This design was run with a modified .lib file in place of the original IHP SG13G2 PDK's. Gate delays, capacitances and power were changed (see the excerpt below), so these are not the results of the original IHP SG13G2. The PDK's .lef, .gds and wire RC files are unchanged.

### config.mk
export PLATFORM = ihp-sg13g2
export DESIGN_NAME = bounds_range_table
export DESIGN_NICKNAME = d
export VERILOG_FILES = /design/src/rtl/bounds_range_pkg.sv /design/src/rtl/range_match.sv /design/src/rtl/bounds_range_table.sv
export SDC_FILE = /design/constraint.sdc
export NUM_CORES = 2
export LEC_CHECK = 0
export BUFFER_PORTS_ARGS = -buffer_cell sg13g2_buf_2
export CORE_ASPECT_RATIO = 1.4
export CORE_MARGIN = 25
export CORE_UTILIZATION = 35
export DETAILED_ROUTE_END_ITERATION = 12
export LIB_FILES = /design/modified/sg13g2_stdcell_typ_1p20V_25C.lib
export SYNTH_ARGS = -nofsm -noshare
export SYNTH_HDL_FRONTEND = slang
export SYNTH_HIERARCHICAL = 1
export SYNTH_SLANG_ARGS = --single-unit
### constraint.sdc
create_clock -name clk_i -period 4.2 [get_ports clk_i]
set_clock_uncertainty 0.05 [all_clocks]
set_input_delay 0.42 -clock clk_i [delete_from_list [all_inputs] [get_ports clk_i]]
set_output_delay 0.42 -clock clk_i [all_outputs]
set_load 0.01 [all_outputs]
### src/rtl/bounds_range_pkg.sv
// Shared types for the bounds range table: one table entry and the sweep FSM state.
// Entry address fields are RANGE_ADDR_W wide; the table's ADDR_W parameter must match.
package bounds_range_pkg;

  localparam int unsigned RANGE_ADDR_W = 32;

  typedef struct packed {
    logic                    valid;
    logic [RANGE_ADDR_W-1:0] base;
    logic [RANGE_ADDR_W-1:0] last;
  } range_entry_t;

  typedef enum logic {
    IDLE  = 1'b0,
    CLEAR = 1'b1
  } tbl_state_e;

endpackage

### src/rtl/range_match.sv
// One lookup channel against every entry: hit vector, lowest hit index, overflow of the access end.
// Purely combinational (0 cycles); no handshake, the caller registers the result.
module range_match
  import bounds_range_pkg::*;
#(
  parameter int unsigned ADDR_W = RANGE_ADDR_W,
  parameter int unsigned DEPTH  = 8,
  parameter int unsigned LEN_W  = 12,
  parameter int unsigned IDX_W  = $clog2(DEPTH)
) (
  input  range_entry_t [DEPTH-1:0] i_tbl,
  input  logic [ADDR_W-1:0]        i_addr,
  input  logic [LEN_W-1:0]         i_len,
  output logic [DEPTH-1:0]         o_hit_vec,
  output logic [IDX_W-1:0]         o_idx,
  output logic                     o_overflow
);

  localparam int unsigned EXT_W = ADDR_W + 1;

  logic [LEN_W-1:0]  w_len_eff;
  logic [EXT_W-1:0]  w_end;
  logic [ADDR_W-1:0] w_last_sel;

  // A zero-length access still touches one byte.
  assign w_len_eff = (i_len == '0) ? LEN_W'(1) : i_len;
  assign w_end     = {1'b0, i_addr} + EXT_W'(w_len_eff) - EXT_W'(1);

  always_comb begin
    o_hit_vec = '0;
    for (int j = 0; j < DEPTH; j++) begin
      o_hit_vec[j] = i_tbl[j].valid & (i_tbl[j].base <= i_addr) & (i_addr <= i_tbl[j].last);
    end
  end

  always_comb begin
    o_idx      = '0;
    w_last_sel = '0;
    for (int j = DEPTH - 1; j >= 0; j--) begin
      if (o_hit_vec[j]) begin
        o_idx      = IDX_W'(j);
        w_last_sel = i_tbl[j].last;
      end
    end
  end

  assign o_overflow = (|o_hit_vec) & (w_end[ADDR_W] | (w_end[ADDR_W-1:0] > w_last_sel));

endmodule

### src/rtl/bounds_range_table.sv
// Table of allocated [base,last] ranges with circular insert/evict, free-by-base and a DEPTH-cycle clear sweep.
// Lookups: 1-cycle latency, one per channel per cycle, never stalled; alloc is held off only by free or the sweep.
module bounds_range_table
  import bounds_range_pkg::*;
#(
  parameter int unsigned ADDR_W   = RANGE_ADDR_W,
  parameter int unsigned DEPTH    = 8,
  parameter int unsigned N_LOOKUP = 2,
  parameter int unsigned LEN_W    = 12,
  parameter int unsigned IDX_W    = $clog2(DEPTH)
) (
  input  logic                               clk_i,
  input  logic                               rst_ni,
  input  logic                               alloc_valid_i,
  output logic                               alloc_ready_o,
  input  logic [ADDR_W-1:0]                  alloc_base_i,
  input  logic [ADDR_W-1:0]                  alloc_last_i,
  input  logic                               free_valid_i,
  input  logic [ADDR_W-1:0]                  free_base_i,
  input  logic                               clear_i,
  input  logic [N_LOOKUP-1:0]                lk_valid_i,
  input  logic [N_LOOKUP-1:0][ADDR_W-1:0]    lk_addr_i,
  input  logic [N_LOOKUP-1:0][LEN_W-1:0]     lk_len_i,
  output logic [N_LOOKUP-1:0]                lk_valid_o,
  output logic [N_LOOKUP-1:0]                lk_hit_o,
  output logic [N_LOOKUP-1:0][IDX_W-1:0]     lk_idx_o,
  output logic [N_LOOKUP-1:0]                lk_overflow_o,
  output logic                               err_o,
  output logic                               evict_o,
  output logic [IDX_W:0]                     count_o,
  output logic                               busy_o
);

  localparam int unsigned CNT_W = IDX_W + 1;

  tbl_state_e                 r_state;
  range_entry_t [DEPTH-1:0]   r_tbl;
  logic [IDX_W-1:0]           r_wr_ptr;
  logic [IDX_W-1:0]           r_clr_ptr;
  logic [CNT_W-1:0]           r_count;
  logic                       r_err;
  logic                       r_evict;
  logic [N_LOOKUP-1:0]        r_lk_valid;
  logic [N_LOOKUP-1:0]        r_lk_hit;
  logic [N_LOOKUP-1:0][IDX_W-1:0] r_lk_idx;
  logic [N_LOOKUP-1:0]        r_lk_ov;

  logic [DEPTH-1:0]           w_overlap;
  logic [DEPTH-1:0]           w_free_hit;
  logic [CNT_W-1:0]           w_free_cnt;
  logic                       w_alloc_fire;
  logic                       w_alloc_bad;
  logic                       w_alloc_ok;
  logic                       w_free_fire;
  logic                       w_tgt_valid;

  logic [N_LOOKUP-1:0][DEPTH-1:0] w_hit_vec;
  logic [N_LOOKUP-1:0][IDX_W-1:0] w_idx;
  logic [N_LOOKUP-1:0]            w_ov;

  assign alloc_ready_o = (r_state == IDLE) & ~free_valid_i;
  assign w_alloc_fire  = alloc_valid_i & alloc_ready_o;
  assign w_free_fire   = free_valid_i & (r_state == IDLE);
  assign w_tgt_valid   = r_tbl[r_wr_ptr].valid;

  always_comb begin
    w_overlap  = '0;
    w_free_hit = '0;
    w_free_cnt = '0;
    for (int j = 0; j < DEPTH; j++) begin
      w_overlap[j]  = r_tbl[j].valid & (alloc_base_i <= r_tbl[j].last) & (r_tbl[j].base <= alloc_last_i);
      w_free_hit[j] = r_tbl[j].valid & (r_tbl[j].base == free_base_i);
      w_free_cnt    = w_free_cnt + CNT_W'(w_free_hit[j]);
    end
  end

  assign w_alloc_bad = (alloc_base_i > alloc_last_i) | (|w_overlap);
  assign w_alloc_ok  = w_alloc_fire & ~w_alloc_bad;

  for (genvar g = 0; g < N_LOOKUP; g++) begin : g_lk
    range_match #(
      .ADDR_W (ADDR_W),
      .DEPTH  (DEPTH),
      .LEN_W  (LEN_W),
      .IDX_W  (IDX_W)
    ) u_match (
      .i_tbl      (r_tbl),
      .i_addr     (lk_addr_i[g]),
      .i_len      (lk_len_i[g]),
      .o_hit_vec  (w_hit_vec[g]),
      .o_idx      (w_idx[g]),
      .o_overflow (w_ov[g])
    );
  end

  // Lookups read the table as it stood before this cycle's update.
  always_ff @(posedge clk_i or negedge rst_ni) begin
    if (!rst_ni) begin
      r_lk_valid <= '0;
      r_lk_hit   <= '0;
      r_lk_idx   <= '0;
      r_lk_ov    <= '0;
    end else begin
      for (int i = 0; i < N_LOOKUP; i++) begin
        r_lk_valid[i] <= lk_valid_i[i];
        r_lk_hit[i]   <= lk_valid_i[i] & (|w_hit_vec[i]);
        r_lk_idx[i]   <= lk_valid_i[i] ? w_idx[i] : '0;
        r_lk_ov[i]    <= lk_valid_i[i] & w_ov[i];
      end
    end
  end

  always_ff @(posedge clk_i or negedge rst_ni) begin
    if (!rst_ni) begin
      r_state   <= IDLE;
      r_tbl     <= '0;
      r_wr_ptr  <= '0;
      r_clr_ptr <= '0;
      r_count   <= '0;
      r_err     <= 1'b0;
      r_evict   <= 1'b0;
    end else begin
      r_err   <= w_alloc_fire & w_alloc_bad;
      r_evict <= w_alloc_ok & w_tgt_valid;
      case (r_state)
        IDLE: begin
          if (w_free_fire) begin
            for (int j = 0; j < DEPTH; j++) begin
              if (w_free_hit[j]) r_tbl[j].valid <= 1'b0;
            end
            r_count <= r_count - w_free_cnt;
          end else if (w_alloc_ok) begin
            r_tbl[r_wr_ptr] <= '{valid: 1'b1, base: alloc_base_i, last: alloc_last_i};
            r_wr_ptr        <= r_wr_ptr + IDX_W'(1);
            if (!w_tgt_valid) r_count <= r_count + CNT_W'(1);
          end
          if (clear_i) begin
            r_state   <= CLEAR;
            r_clr_ptr <= '0;
          end
        end
        CLEAR: begin
          r_tbl[r_clr_ptr] <= '0;
          if (r_clr_ptr == IDX_W'(DEPTH - 1)) begin
            r_state   <= IDLE;
            r_clr_ptr <= '0;
            r_wr_ptr  <= '0;
            r_count   <= '0;
          end else begin
            r_clr_ptr <= r_clr_ptr + IDX_W'(1);
          end
        end
        default: r_state <= IDLE;
      endcase
    end
  end

  assign lk_valid_o    = r_lk_valid;
  assign lk_hit_o      = r_lk_hit;
  assign lk_idx_o      = r_lk_idx;
  assign lk_overflow_o = r_lk_ov;
  assign err_o         = r_err;
  assign evict_o       = r_evict;
  assign count_o       = r_count;
  assign busy_o        = (r_state == CLEAR);

endmodule

### ihp-sg13g2_excerpts/config.mk
# From ihp-sg13g2/config.mk (excerpt)
# A value set with ?= is a default, which the design's own settings replace.
export DONT_USE_CELLS += \
sg13g2_lgcp_1 \
sg13g2_sighold \
sg13g2_slgcp_1 \
sg13g2_dfrbp_2
export MIN_ROUTING_LAYER    ?= Metal2
export MAX_ROUTING_LAYER    ?= Metal5
### ihp-sg13g2_excerpts/tech.lef
# From ihp-sg13g2/lef/sg13g2_tech.lef (excerpt)
LAYER Metal2
  TYPE ROUTING ;
  DIRECTION VERTICAL ;
  PITCH 0.48 ;
  WIDTH 0.20 ;
END Metal2
LAYER Metal3
  TYPE ROUTING ;
  DIRECTION HORIZONTAL ;
  PITCH 0.42 ;
  WIDTH 0.20 ;
END Metal3
LAYER Metal4
  TYPE ROUTING ;
  DIRECTION VERTICAL ;
  PITCH 0.48 ;
  WIDTH 0.20 ;
END Metal4
LAYER Metal5
  TYPE ROUTING ;
  DIRECTION HORIZONTAL ;
  PITCH 0.42 ;
  WIDTH 0.20 ;
END Metal5
# From ihp-sg13g2/lef/sg13g2_stdcell.lef (excerpt)
SITE CoreSite
  CLASS CORE ;
  SIZE 0.48 BY 3.78 ;
END CoreSite
### ihp-sg13g2_excerpts/setRC.tcl
# From ihp-sg13g2/setRC.tcl (excerpt)
# Resistance in kohm and capacitance in pF, per um of wire. Final timing uses extracted values instead.
set_layer_rc -layer Metal2 -resistance 2.53519E-03 -capacitance 1.69121E-04
set_layer_rc -layer Metal3 -resistance 1.54329E-03 -capacitance 1.82832E-04
set_layer_rc -layer Metal4 -resistance 6.31424E-04 -capacitance 1.66454E-04
set_layer_rc -layer Metal5 -resistance 6.84051E-04 -capacitance 8.57431E-05
set_wire_rc -signal -resistance 2.07259E-03 -capacitance 1.73072E-04
set_wire_rc -clock -resistance 2.48603E-03 -capacitance 1.44812E-04
### ihp-sg13g2_excerpts/modified/cells.lib
/* modified .lib: these are not the original PDK's values */
/* An excerpt, not the whole library; the values are the modified ones that the flow read. Cells:
   for some kinds of gate, the type with the most total area after synthesis. It also covers part of
   the worst setup path after synthesis. Some of that path's arcs have their delay table, with only
   the index points near the path's slews and loads. Where several tables fit an arc's edges, the
   slowest sets its delay; tables that set no delay on this path are left out. The other tables are
   samples, cut to their first index points. Everything else is left out. */
/* /design/modified/sg13g2_stdcell_typ_1p20V_25C.lib (modified) */
library (sg13g2_stdcell_typ_1p20V_25C) {
  delay_model : table_lookup;
  capacitive_load_unit (1,pf);
  leakage_power_unit : "1pW";
  time_unit : "1ns";
  voltage_unit : "1V";
  nom_voltage : 1.2;
  power_lut_template (POWER_7x7ds1) {
    variable_1 : input_transition_time;
    variable_2 : total_output_net_capacitance;
  }
  lu_table_template (TIMING_DELAY_7x7ds1) {
    variable_1 : input_net_transition;
    variable_2 : total_output_net_capacitance;
  }
  power_lut_template (passive_POWER_7x1ds1) {
    variable_1 : input_transition_time;
  }
  cell (sg13g2_a221oi_1) {
    area : 14.5152;
    cell_leakage_power : 82.0851;
    pin (Y) {
      direction : "output";
      function : "!((A1*A2)+(B1*B2)+C1)";
      timing () {
        related_pin : "A2";
        timing_sense : negative_unate;
        timing_type : combinational;
        when : "(A1 * B1 * !B2 * !C1)";
        cell_rise (TIMING_DELAY_7x7ds1) {
          index_1 ("0.0186, 0.0966, 0.174");
          index_2 ("0.001, 0.0234, 0.039");
          values ( \
            "0.096083, 0.257806, 0.368962", \
            "0.120599, 0.28334, 0.394664", \
            "0.137255, 0.30231, 0.413811" \
          );
        }
      }
    }
    pin (A1) {
      direction : "input";
      capacitance : 0.00252157;
    }
    pin (A2) {
      direction : "input";
      capacitance : 0.0025521;
    }
    pin (B1) {
      direction : "input";
      capacitance : 0.00248585;
    }
    pin (B2) {
      direction : "input";
      capacitance : 0.0025675;
    }
    pin (C1) {
      direction : "input";
      capacitance : 0.00242752;
    }
  }
  cell (sg13g2_and2_1) {
    area : 9.072;
    cell_leakage_power : 72.9333;
    pin (X) {
      direction : "output";
      function : "(A*B)";
    }
    pin (A) {
      direction : "input";
      capacitance : 0.00193235;
    }
    pin (B) {
      direction : "input";
      capacitance : 0.00192745;
    }
  }
  cell (sg13g2_and4_1) {
    area : 14.5152;
    pin (X) {
      direction : "output";
      function : "(A*B*C*D)";
      timing () {
        related_pin : "A";
        timing_sense : positive_unate;
        timing_type : combinational;
        cell_rise (TIMING_DELAY_7x7ds1) {
          index_1 ("0.0966, 0.174, 0.3294");
          index_2 ("0.001, 0.0234");
          values ( \
            "0.125158, 0.197849", \
            "0.14653, 0.220019", \
            "0.178795, 0.254037" \
          );
        }
      }
    }
    pin (A) {
      direction : "input";
      capacitance : 0.00180103;
    }
    pin (B) {
      direction : "input";
      capacitance : 0.0018968;
    }
    pin (C) {
      direction : "input";
      capacitance : 0.0018933;
    }
    pin (D) {
      direction : "input";
      capacitance : 0.00189935;
    }
  }
  cell (sg13g2_buf_1) {
    area : 7.2576;
    cell_leakage_power : 54.0553;
    pin (X) {
      direction : "output";
      function : "A";
    }
    pin (A) {
      direction : "input";
      capacitance : 0.00212759;
    }
  }
  cell (sg13g2_buf_8) {
    area : 23.5872;
    pin (X) {
      direction : "output";
      function : "A";
      timing () {
        related_pin : "A";
        timing_sense : positive_unate;
        timing_type : combinational;
        cell_fall (TIMING_DELAY_7x7ds1) {
          index_1 ("0.0186, 0.0966");
          index_2 ("0.001, 0.1872");
          values ( \
            "0.0441286, 0.0900088", \
            "0.0701386, 0.116866" \
          );
        }
      }
    }
    pin (A) {
      direction : "input";
      capacitance : 0.00805183;
    }
  }
  cell (sg13g2_dfrbpq_1) {
    area : 48.9888;
    cell_leakage_power : 270.573;
    pin (Q) {
      direction : "output";
      function : "IQ";
      timing () {
        related_pin : "CLK";
        timing_sense : non_unate;
        timing_type : rising_edge;
        cell_rise (TIMING_DELAY_7x7ds1) {
          index_1 ("0.0186, 0.0966, 0.174");
          index_2 ("0.001, 0.0234, 0.039");
          values ( \
            "0.117234, 0.166167, 0.198654", \
            "0.145412, 0.194776, 0.227351", \
            "0.164664, 0.213938, 0.246503" \
          );
        }
      }
    }
    pin (CLK) {
      direction : "input";
      capacitance : 0.00271429;
      internal_power () {
        rise_power (passive_POWER_7x1ds1) {
          index_1 ("0.0186, 0.0966, 0.174");
          values ( \
            "0.0178958, 0.01727, 0.0173128" \
          );
        }
      }
    }
    pin (D) {
      direction : "input";
      capacitance : 0.00139123;
    }
    pin (RESET_B) {
      direction : "input";
      capacitance : 0.00498493;
    }
    ff (IQ,IQN) {
      clear : "RESET_B'";
      clocked_on : "CLK";
      next_state : "D";
    }
  }
  cell (sg13g2_inv_1) {
    area : 5.4432;
    cell_leakage_power : 32.7617;
    pin (Y) {
      direction : "output";
      function : "!(A)";
      timing () {
        related_pin : "A";
        timing_sense : negative_unate;
        timing_type : combinational;
        cell_rise (TIMING_DELAY_7x7ds1) {
          index_1 ("0.0186, 0.0966");
          index_2 ("0.001, 0.0234, 0.039");
          values ( \
            "0.0189195, 0.0781051, 0.117886", \
            "0.0366467, 0.117189, 0.158555" \
          );
        }
      }
    }
    pin (A) {
      direction : "input";
      capacitance : 0.00192119;
    }
  }
  cell (sg13g2_mux2_1) {
    area : 18.144;
    cell_leakage_power : 157.657;
    pin (X) {
      direction : "output";
      function : "(!S*A0)+(S*A1)";
      timing () {
        related_pin : "A0";
        timing_sense : positive_unate;
        timing_type : combinational;
        cell_rise (TIMING_DELAY_7x7ds1) {
          index_1 ("0.0186, 0.0966");
          index_2 ("0.001, 0.0234, 0.039");
          values ( \
            "0.0847611, 0.160528, 0.208152", \
            "0.122863, 0.198986, 0.246714" \
          );
        }
      }
    }
    pin (A0) {
      direction : "input";
      capacitance : 0.00225225;
    }
    pin (A1) {
      direction : "input";
      capacitance : 0.00233653;
    }
    pin (S) {
      direction : "input";
      capacitance : 0.00409075;
    }
  }
  cell (sg13g2_nand2_1) {
    area : 7.2576;
    cell_leakage_power : 53.6221;
    pin (Y) {
      direction : "output";
      function : "!(A*B)";
    }
    pin (A) {
      direction : "input";
      capacitance : 0.0024819;
    }
    pin (B) {
      direction : "input";
      capacitance : 0.00256118;
    }
  }
  cell (sg13g2_nand4_1) {
    area : 10.8864;
    pin (Y) {
      direction : "output";
      function : "!(A*B*C*D)";
      timing () {
        related_pin : "C";
        timing_sense : negative_unate;
        timing_type : combinational;
        cell_fall (TIMING_DELAY_7x7ds1) {
          index_1 ("0.0186, 0.0966");
          index_2 ("0.001, 0.0234");
          values ( \
            "0.076814, 0.249401", \
            "0.101695, 0.278489" \
          );
        }
      }
    }
    pin (A) {
      direction : "input";
      capacitance : 0.00246909;
    }
    pin (B) {
      direction : "input";
      capacitance : 0.00258889;
    }
    pin (C) {
      direction : "input";
      capacitance : 0.002605;
    }
    pin (D) {
      direction : "input";
      capacitance : 0.00257943;
    }
  }
  cell (sg13g2_nor2b_1) {
    area : 9.072;
    cell_leakage_power : 52.1032;
    pin (Y) {
      direction : "output";
      function : "!(A+!B_N)";
    }
    pin (A) {
      direction : "input";
      capacitance : 0.00213414;
    }
    pin (B_N) {
      direction : "input";
      capacitance : 0.00165413;
    }
  }
  cell (sg13g2_nor4_1) {
    area : 10.8864;
    pin (Y) {
      direction : "output";
      function : "!(A+B+C+D)";
      timing () {
        related_pin : "A";
        timing_sense : negative_unate;
        timing_type : combinational;
        cell_fall (TIMING_DELAY_7x7ds1) {
          index_1 ("0.0186, 0.0966, 0.174");
          index_2 ("0.001, 0.0234");
          values ( \
            "0.0300629, 0.0858755", \
            "0.0652473, 0.134702", \
            "0.087046, 0.173075" \
          );
        }
      }
    }
    pin (A) {
      direction : "input";
      capacitance : 0.00218033;
    }
    pin (B) {
      direction : "input";
      capacitance : 0.00219219;
    }
    pin (C) {
      direction : "input";
      capacitance : 0.0021698;
    }
    pin (D) {
      direction : "input";
      capacitance : 0.00206779;
    }
  }
  cell (sg13g2_o21ai_1) {
    area : 9.072;
    cell_leakage_power : 82.316;
    pin (Y) {
      direction : "output";
      function : "!((A1+A2)*B1)";
      timing () {
        related_pin : "B1";
        timing_sense : negative_unate;
        timing_type : combinational;
        when : "(!A1 * A2)";
        cell_fall (TIMING_DELAY_7x7ds1) {
          index_1 ("0.0186, 0.0966, 0.174");
          index_2 ("0.001, 0.0234");
          values ( \
            "0.0271739, 0.111625", \
            "0.0456736, 0.146765", \
            "0.0554973, 0.176806" \
          );
        }
      }
      internal_power () {
        related_pin : "B1";
        rise_power (POWER_7x7ds1) {
          index_1 ("0.0186, 0.0966");
          index_2 ("0.001, 0.0234, 0.039");
          values ( \
            "0.00177792, 0.00231708, 0.00230907", \
            "0.00161691, 0.00206929, 0.0021102" \
          );
        }
      }
    }
    pin (A1) {
      direction : "input";
      capacitance : 0.00249495;
    }
    pin (A2) {
      direction : "input";
      capacitance : 0.00247204;
    }
    pin (B1) {
      direction : "input";
      capacitance : 0.00237513;
    }
  }
  cell (sg13g2_or2_1) {
    area : 9.072;
    cell_leakage_power : 56.2985;
    pin (X) {
      direction : "output";
      function : "(A+B)";
      timing () {
        related_pin : "A";
        timing_sense : positive_unate;
        timing_type : combinational;
        cell_rise (TIMING_DELAY_7x7ds1) {
          index_1 ("0.0186, 0.0966, 0.174");
          index_2 ("0.001, 0.0234");
          values ( \
            "0.0546757, 0.118671", \
            "0.0907245, 0.155227", \
            "0.113972, 0.179318" \
          );
        }
      }
    }
    pin (A) {
      direction : "input";
      capacitance : 0.00232062;
    }
    pin (B) {
      direction : "input";
      capacitance : 0.00215929;
    }
  }
  cell (sg13g2_xnor2_1) {
    area : 14.5152;
    pin (Y) {
      direction : "output";
      function : "!(A^B)";
      timing () {
        related_pin : "A";
        timing_sense : positive_unate;
        timing_type : combinational;
        when : "B";
        cell_rise (TIMING_DELAY_7x7ds1) {
          index_1 ("0.0966, 0.174, 0.3294");
          index_2 ("0.001, 0.0234");
          values ( \
            "0.0976754, 0.162501", \
            "0.117599, 0.183468", \
            "0.146395, 0.214345" \
          );
        }
      }
    }
    pin (A) {
      direction : "input";
      capacitance : 0.00416012;
    }
    pin (B) {
      direction : "input";
      capacitance : 0.00376535;
    }
  }
  cell (sg13g2_xor2_1) {
    area : 14.5152;
    cell_leakage_power : 99.8012;
    pin (X) {
      direction : "output";
      function : "(A^B)";
      internal_power () {
        related_pin : "B";
        rise_power (POWER_7x7ds1) {
          index_1 ("0.0186, 0.0966, 0.174");
          index_2 ("0.001, 0.0234, 0.039");
          values ( \
            "0.0100933, 0.00949858, 0.00919111", \
            "0.00910347, 0.00902462, 0.00882596", \
            "0.00888239, 0.00891247, 0.00876668" \
          );
        }
      }
    }
    pin (A) {
      direction : "input";
      capacitance : 0.0042515;
    }
    pin (B) {
      direction : "input";
      capacitance : 0.00380035;
    }
  }
}
# results with the modified .lib
Word level (Yosys, flattened, before mapping):

Index checks and enable logic that the tools add are counted.

* bits in registers: 545
* input bits: 191
* output and inout bits: 20
* word-level logic and storage cells: 306

* add/sub/neg operators: 15
* magnitude comparators: 55
* eq/ne operators: 23
* multiplexer cells: 84
* bitwise gates (word level): 76
* reductions and logical operators: 18

Operator list (count)
* $le 32x32->1: 48
* $pmux 520 s2: 1
* $and 520x520->520: 1
* $bwmux 520: 1
* $mux 520: 1
* $not 520->520: 1
* $mux 32: 16
* $mux 64: 8
* $demux 65 s3: 2
* $eq 32x32->1: 8
* $bmux 65 s3: 1
* $mux 65: 3
* $gt 32x32->1: 3
* $mux 3: 23
* $and 1x1->1: 68
* $add 32x12->33: 2
* $sub 33x1->33 const B: 2
* $ne 3x3->1 const B: 10
* $logic_not 12->1: 2
* $mux 12: 2
* $reduce_or 8->1: 3
* $mux 1: 18
* $reduce_and 2->1: 9
* $add 4x1->4: 4
* 19 further kinds: 34

Depth between registers and ports, before layout:

* word-level depth: 15
* mapped depth: 28
* mapped depth without buffers: 19

Cells and area by module:

The synthesis kept the hierarchy.

By module, submodules not included
* bounds_range_table: instances 1, cells each 5261, area an instance 75069.8 um^2, seq. area each 26698.9 um^2
* range_match: instances 2, cells each 3134, area an instance 32160.1 um^2, seq. area each 0.0 um^2

Worst setup path before layout:

Ideal clock, no wire load.

* path type: in2reg
* from: in lk_addr_i[8] (netlist name)
* to: reg r_lk_ov[0] (netlist: lk_overflow_o[0])
* setup time: 0.086 ns
* arrival time: 2.505 ns
* data required time: 4.064 ns
* path slack: 1.559 ns
* stages on the path: 23
* path buffers: 5
* cells stage by stage: buf_8 xor2_1 nor4_1 nand4_1 nor4_2 nor4_1 nand3_1 nand4_1 buf_2 and2_1 buf_4 buf_8 buf_8 a221oi_1 o21ai_1 a221oi_1 xnor2_1 nand3_1 nor4_2 and4_1 o21ai_1 a221oi_1 and2_1

* cells in the longest elaborated chain, start to end: 15
* elaborated cells between the ends (all ways): 47
* classes of those cells: 2 x add/sub; 17 x order compare; 8 x mux; 19 x bitwise; 1 x reduce/logical

RTL lines
* from (decl): RTL line bounds_range_table.sv:22 `input logic [N_LOOKUP-1:0][ADDR_W-1:0] lk_addr_i,`
* $le 32x32->1: RTL line range_match.sv:32 `o_hit_vec[j] = i_tbl[j].valid & (i_tbl[j].base <= i_addr) & (i_addr <= i_tbl[j].last);`
* $and 1x1->1 (2 in a row): RTL line range_match.sv:32
* $mux 32 (8 in a row): RTL line range_match.sv:40 `if (o_hit_vec[j]) begin`
* $gt 32x32->1: RTL line range_match.sv:47 `assign o_overflow = (|o_hit_vec) & (w_end[ADDR_W] | (w_end[ADDR_W-1:0] > w_last_sel));`
* $or 1x1->1: RTL line range_match.sv:47
* $and 1x1->1 (*): RTL line range_match.sv:47
* named net w_ov[0]: RTL line bounds_range_table.sv:59 `logic [N_LOOKUP-1:0] w_ov;`
* $and 1x1->1 (*): RTL line bounds_range_table.sv:108 `r_lk_ov[i] <= lk_valid_i[i] & w_ov[i];`
* to (signal, indexed assignment): RTL line bounds_range_table.sv:108
* to (decl): RTL line bounds_range_table.sv:46 `logic [N_LOOKUP-1:0] r_lk_ov;`

Mark *: on every way through the listed nets, which the timed path passes. The rest lies on a longest branch.
A chain may end at the register's enable or synchronous reset.

The excerpt's cells in the synthesized netlist:

Instances and area
* dfrbpq_1: count 545, area 26698.9 um^2
* xor2_1: count 707, area 10262.2 um^2
* o21ai_1: count 1116, area 10124.4 um^2
* xnor2_1: count 509, area 7388.2 um^2
* nand2_1: count 1010, area 7330.2 um^2
* a221oi_1: count 457, area 6633.4 um^2
* mux2_1: count 279, area 5062.2 um^2
* nor2b_1: count 557, area 5053.1 um^2
* buf_1: count 625, area 4536.0 um^2
* inv_1: count 768, area 4180.4 um^2
* nor4_1: count 372, area 4049.7 um^2
* and2_1: count 341, area 3093.6 um^2
* buf_8: count 130, area 3066.3 um^2
* nand4_1: count 271, area 2950.2 um^2
* and4_1: count 83, area 1204.8 um^2
* or2_1: count 116, area 1052.4 um^2
* types not in the excerpt (23): count 3643, area 36703.9 um^2
* all cells: count 11529, area 139389.9 um^2

Worst setup path after synthesis, arc by arc:

Ideal clock, no wire load.

* path type: in2reg
* input arrival: 0.4200 ns

Arcs
* buf_8: arc A to X, edge in and out fall to fall, input slew 0.0000 ns, fanout 3, output load 0.0117 pF, arc delay 0.0406 ns
* xor2_1: arc A to X, edge in and out fall to fall, input slew 0.0136 ns, fanout 1, output load 0.0022 pF, arc delay 0.0836 ns
* nor4_1: arc C to Y, edge in and out fall to rise, input slew 0.0392 ns, fanout 2, output load 0.0053 pF, arc delay 0.1588 ns
* nand4_1: arc B to Y, edge in and out rise to fall, input slew 0.1554 ns, fanout 2, output load 0.0065 pF, arc delay 0.1534 ns
* nor4_2: arc A to Y, edge in and out fall to rise, input slew 0.1182 ns, fanout 1, output load 0.0022 pF, arc delay 0.1512 ns
* nor4_1: arc A to Y, edge in and out rise to fall, input slew 0.0865 ns, fanout 2, output load 0.0049 pF, arc delay 0.0725 ns
* nand3_1: arc C to Y, edge in and out fall to rise, input slew 0.0492 ns, fanout 1, output load 0.0027 pF, arc delay 0.0471 ns
* nand4_1: arc C to Y, edge in and out rise to fall, input slew 0.0357 ns, fanout 1, output load 0.0024 pF, arc delay 0.0933 ns
* buf_2: arc A to X, edge in and out fall to fall, input slew 0.0656 ns, fanout 4, output load 0.0090 pF, arc delay 0.0656 ns
* and2_1: arc B to X, edge in and out fall to fall, input slew 0.0201 ns, fanout 1, output load 0.0033 pF, arc delay 0.0592 ns
* buf_4: arc A to X, edge in and out fall to fall, input slew 0.0193 ns, fanout 2, output load 0.0103 pF, arc delay 0.0484 ns
* buf_8: arc A to X, edge in and out fall to fall, input slew 0.0162 ns, fanout 10, output load 0.0344 pF, arc delay 0.0516 ns
* buf_8: arc A to X, edge in and out fall to fall, input slew 0.0198 ns, fanout 10, output load 0.0236 pF, arc delay 0.0501 ns
* a221oi_1: arc A2 to Y, edge in and out fall to rise, input slew 0.0171 ns, fanout 1, output load 0.0024 pF, arc delay 0.1060 ns
* o21ai_1: arc B1 to Y, edge in and out rise to fall, input slew 0.0819 ns, fanout 1, output load 0.0025 pF, arc delay 0.0488 ns
* a221oi_1: arc B2 to Y, edge in and out fall to rise, input slew 0.0373 ns, fanout 2, output load 0.0067 pF, arc delay 0.1337 ns
* xnor2_1: arc A to Y, edge in and out rise to rise, input slew 0.1238 ns, fanout 1, output load 0.0027 pF, arc delay 0.1095 ns
* nand3_1: arc C to Y, edge in and out rise to fall, input slew 0.0622 ns, fanout 2, output load 0.0062 pF, arc delay 0.1003 ns
* nor4_2: arc A to Y, edge in and out fall to rise, input slew 0.0776 ns, fanout 2, output load 0.0042 pF, arc delay 0.1529 ns
* and4_1: arc A to X, edge in and out rise to rise, input slew 0.1048 ns, fanout 2, output load 0.0044 pF, arc delay 0.1384 ns
* o21ai_1: arc B1 to Y, edge in and out rise to fall, input slew 0.0392 ns, fanout 1, output load 0.0025 pF, arc delay 0.0381 ns
* a221oi_1: arc B2 to Y, edge in and out fall to rise, input slew 0.0336 ns, fanout 1, output load 0.0020 pF, arc delay 0.0985 ns
* and2_1: arc B to X, edge in and out rise to rise, input slew 0.0772 ns, fanout 1, output load 0.0014 pF, arc delay 0.0829 ns

* arrival time: 2.5046 ns
* data required time: 4.0636 ns
* path slack: 1.5590 ns

# results with the modified .lib
==> results.cfg <==
[timing]
hold_violations = 0
drv_fanout = 1
rsz0062_at_grt = false
max_freq_mhz = 238
finalSetupViolCount = 0
tightest_slew_ns = 0.739
finalCriticalPeriod_ns = 4.20
post-route-period-util = 1.00
setup-tns-final_ns = 0
slew_violations = 0
slew_headroom = 0.705

[die]
core_um2 = 397000
die_w_um = 583
die_h_um = 797
taps = 0
start_util = 0.351
dieArea_um2 = 465000
rows = 197
ioPinCount = 211

[global_routing]
grt_pass1_vias = 83110
grt_pass1_wl_mm = 776
grt_start_max_net_pins = 9
antenna_found_initial = 10
groute.usage.overall = 0.154
gr-total-overflow = 0

[power_and_ir_drop]
powerDensity_nw_per_um2 = 191
switching_share = 0.252
ir_worst_vdd_v = 0.0172
comb_power_share = 0.283
finalPower_mw = 27.7
p_int_mw = 20.7
p_seq_frac = 0.479
p_clk_frac = 0.238
power_switching_mw = 6.98
p_leak_nw = 8310

[setup_path]
cp_common_cell = buf_1
crit_type = input pin to register
cp_max_fo = 8
critPathCaptureType = register
slowest_delay_ns = 0.37
critPathLaunchType = input pin
arrival_ns = 4.31
critPathRequiredTime_ns = 4.31
slowest_stage = a221oi_1

[place]
gp_congestion = 0.709
placed_cell_area_um2 = 140000
numPortBuffers = 210
dpl.hpwl_mm = 496

[clock_tree]
cts_max_level = 4
numCtsBuffers = 94
cts_buffer_depth = 4
clkLatencyLatePin_ns = 0.27
cts_root_buf = buf_16
clock_sinks = 545
ctsHoldBuffers = 0
postCtsResizedCells = 0
clk_pin_slew_ns = 0.02
cts_tree = done
cts_setup_buffers = 0

[route]
drtAntennaViolNets = 0
drtIter0Drc = 13477
via_per_inst = 7.90
post-route-drc-count = 0
wl_per_cell_um = 48.0
drt_wl_total_mm = 584
firstDrtPassIters = 5
vias = 96047

[yosys]
synth_comb_area_leader = simple AND/OR/NAND/NOR gates
syn_area_per_cell_um2 = 12.1
synth_warnings = 5
netlist_top_cells_area = dfrbpq_1, xor2_1, o21ai_1, xnor2_1, nand2_1
syn_inst = 11529
syn-num-nets = 11720
syn_area_um2 = 139000
synth_xor_area_frac = 0.127
synth_compound_area_frac = 0.193
synth_top_cell_area_share = 0.192
synth-seq-cells = 545
yosysUniqueCellTypes = 39
synth.most_common_cell = o21ai_1
yosysSeqAreaShare = 0.192
yosys.area.top_type = dfrbpq_1
ys.flop_type = dfrbpq_1
synth_common_cells = o21ai_1, nand2_1, nand2b_1
synth_mux_area_frac = 0.0370
synth-simple-area-share = 0.322

[cells_and_area]
syn2layout_area_growth_pct = 3.95
drive_gt1_frac = 0.0511
multiInputGateArea_um2 = 94600
register_area_um2 = 26700
fin_nets = 12344
stdcell_area_um2 = 145000
n_fill_cell = 26593

[status]
violations = max-fanout violations
status = complete, but fails checks

[run]
drv_cap = 0

[hold_path]
hp-class = register to register
[area by class of cell]
cell class	count	area share
Inverter	793	0.0301
Sequential cell	545	0.184
Clock buffer	101	0.0314
Multi-Input combinational cell	8942	0.653
Timing Repair Buffer	1777	0.101
Antenna cell	4	0.000150
[kinds of logic (layout without fill, tap and decap cells)]
group,count (synthesis),after routing
flip-flops,545,545
AO/OA/AOI/OAI,2555,2555
multiplexers,282,282
XOR/XNOR,1216,1216
other,0,4
buffers and inverters,2042,2671
AND/OR/NAND/NOR,4889,4889
[stage by stage]
| stage | hold slack (ns) | util | instances | setup slack (ns) |
|---|---|---|---|---|
| after floorplan | 0.175 | - | 11529 | 1.56 |
| after global placement | 0.168 | 0.354 | 12057 | 0.0393 |
| after detailed placement | 0.173 | 0.354 | 12057 | 0.0318 |
| after CTS | 0.116 | 0.365 | 12158 | 0.361 |
| after global routing | 0.0949 | 0.365 | 12161 | 0.0462 |
| final | 0.175 | 0.365 | 12162 | 0.00190 |
[cell usage in the layout (no fill, tap or decap), types with 2 or more instances in the layout]
master	instances
buf_1	1353
o21ai_1	1116
nand2_1	1010
nand2b_1	784
inv_1	768
xor2_1	707
nor2b_1	557
dfrbpq_1	545
nor2_1	538
xnor2_1	509
a21oi_1	508
a221oi_1	457
nor4_1	372
and2_1	341
buf_2	332
mux2_1	279
a22oi_1	277
nand4_1	271
nand3_1	252
nor3_1	232
a21o_1	195
or2_1	116
nand3b_1	106
buf_16	100
and4_1	83
and3_1	76
buf_8	57
or4_1	47
nor4_2	43
or3_1	36
buf_4	36
inv_2	25
nor3_2	16
nor2_2	7
antennanp	4
a21oi_2	2
mux4_1	2
[sequential cells by signal, summed over array words and instances (netlist names)]
signal,cells
r_tbl,520
lk_idx_o,6
count_o,4
r_clr_ptr,3
r_wr_ptr,3
lk_hit_o,2
lk_overflow_o,2
lk_valid_o,2
busy_o,1
err_o,1
evict_o,1
[routing by layer]
| metal | wire length [um] | up-vias | GRT usage |
|---|---|---|---|
| Metal1 | - | 41068 | - |
| Metal2 | 215000 | 44856 | 0.338 |
| Metal3 | 231000 | 9430 | 0.219 |
| Metal4 | 132000 | 693 | 0.0745 |
| Metal5 | 6010 | - | 0.00200 |
[power groups by stage]
stage               Combinational (mW)  Sequential [mW]  Clock (mW)
finish                            7.84             13.3        6.58
global route                      8.24             13.3        6.69
CTS                               7.56             13.3        6.48
detailed placement                7.53             13.3           0
global placement                  7.50             13.3           0
floorplan                         5.17             13.0           0
[worst paths after layout]
kind                                        startpoint                    endpoint  slack (ns)  cells after the start
max in group asynchronous                       rst_ni      r_tbl[390]$_DFFE_PN0P_        2.67                      8
worst min register to register  r_tbl[327]$_DFFE_PN0P_      r_tbl[327]$_DFFE_PN0P_        0.17                      2
worst min-delay path            r_tbl[327]$_DFFE_PN0P_      r_tbl[327]$_DFFE_PN0P_        0.17                      2
worst max register to register  r_tbl[127]$_DFFE_PN0P_  lk_overflow_o[0]$_DFF_PN0_        0.30                     22
worst max-delay path                     lk_addr_i[22]  lk_overflow_o[0]$_DFF_PN0_       0.002                     25
min in group asynchronous                       rst_ni      r_tbl[274]$_DFFE_PN0P_        0.47                      2
[critical path: cells and delay by family]
family	cells	cell delay [ns]
AO/OA/AOI/OAI	6	1.07
buffers and inverters	8	0.96
AND/OR/NAND/NOR	10	1.75
XOR/XNOR	1	0.10
Power figures use the tool's default switching activity.
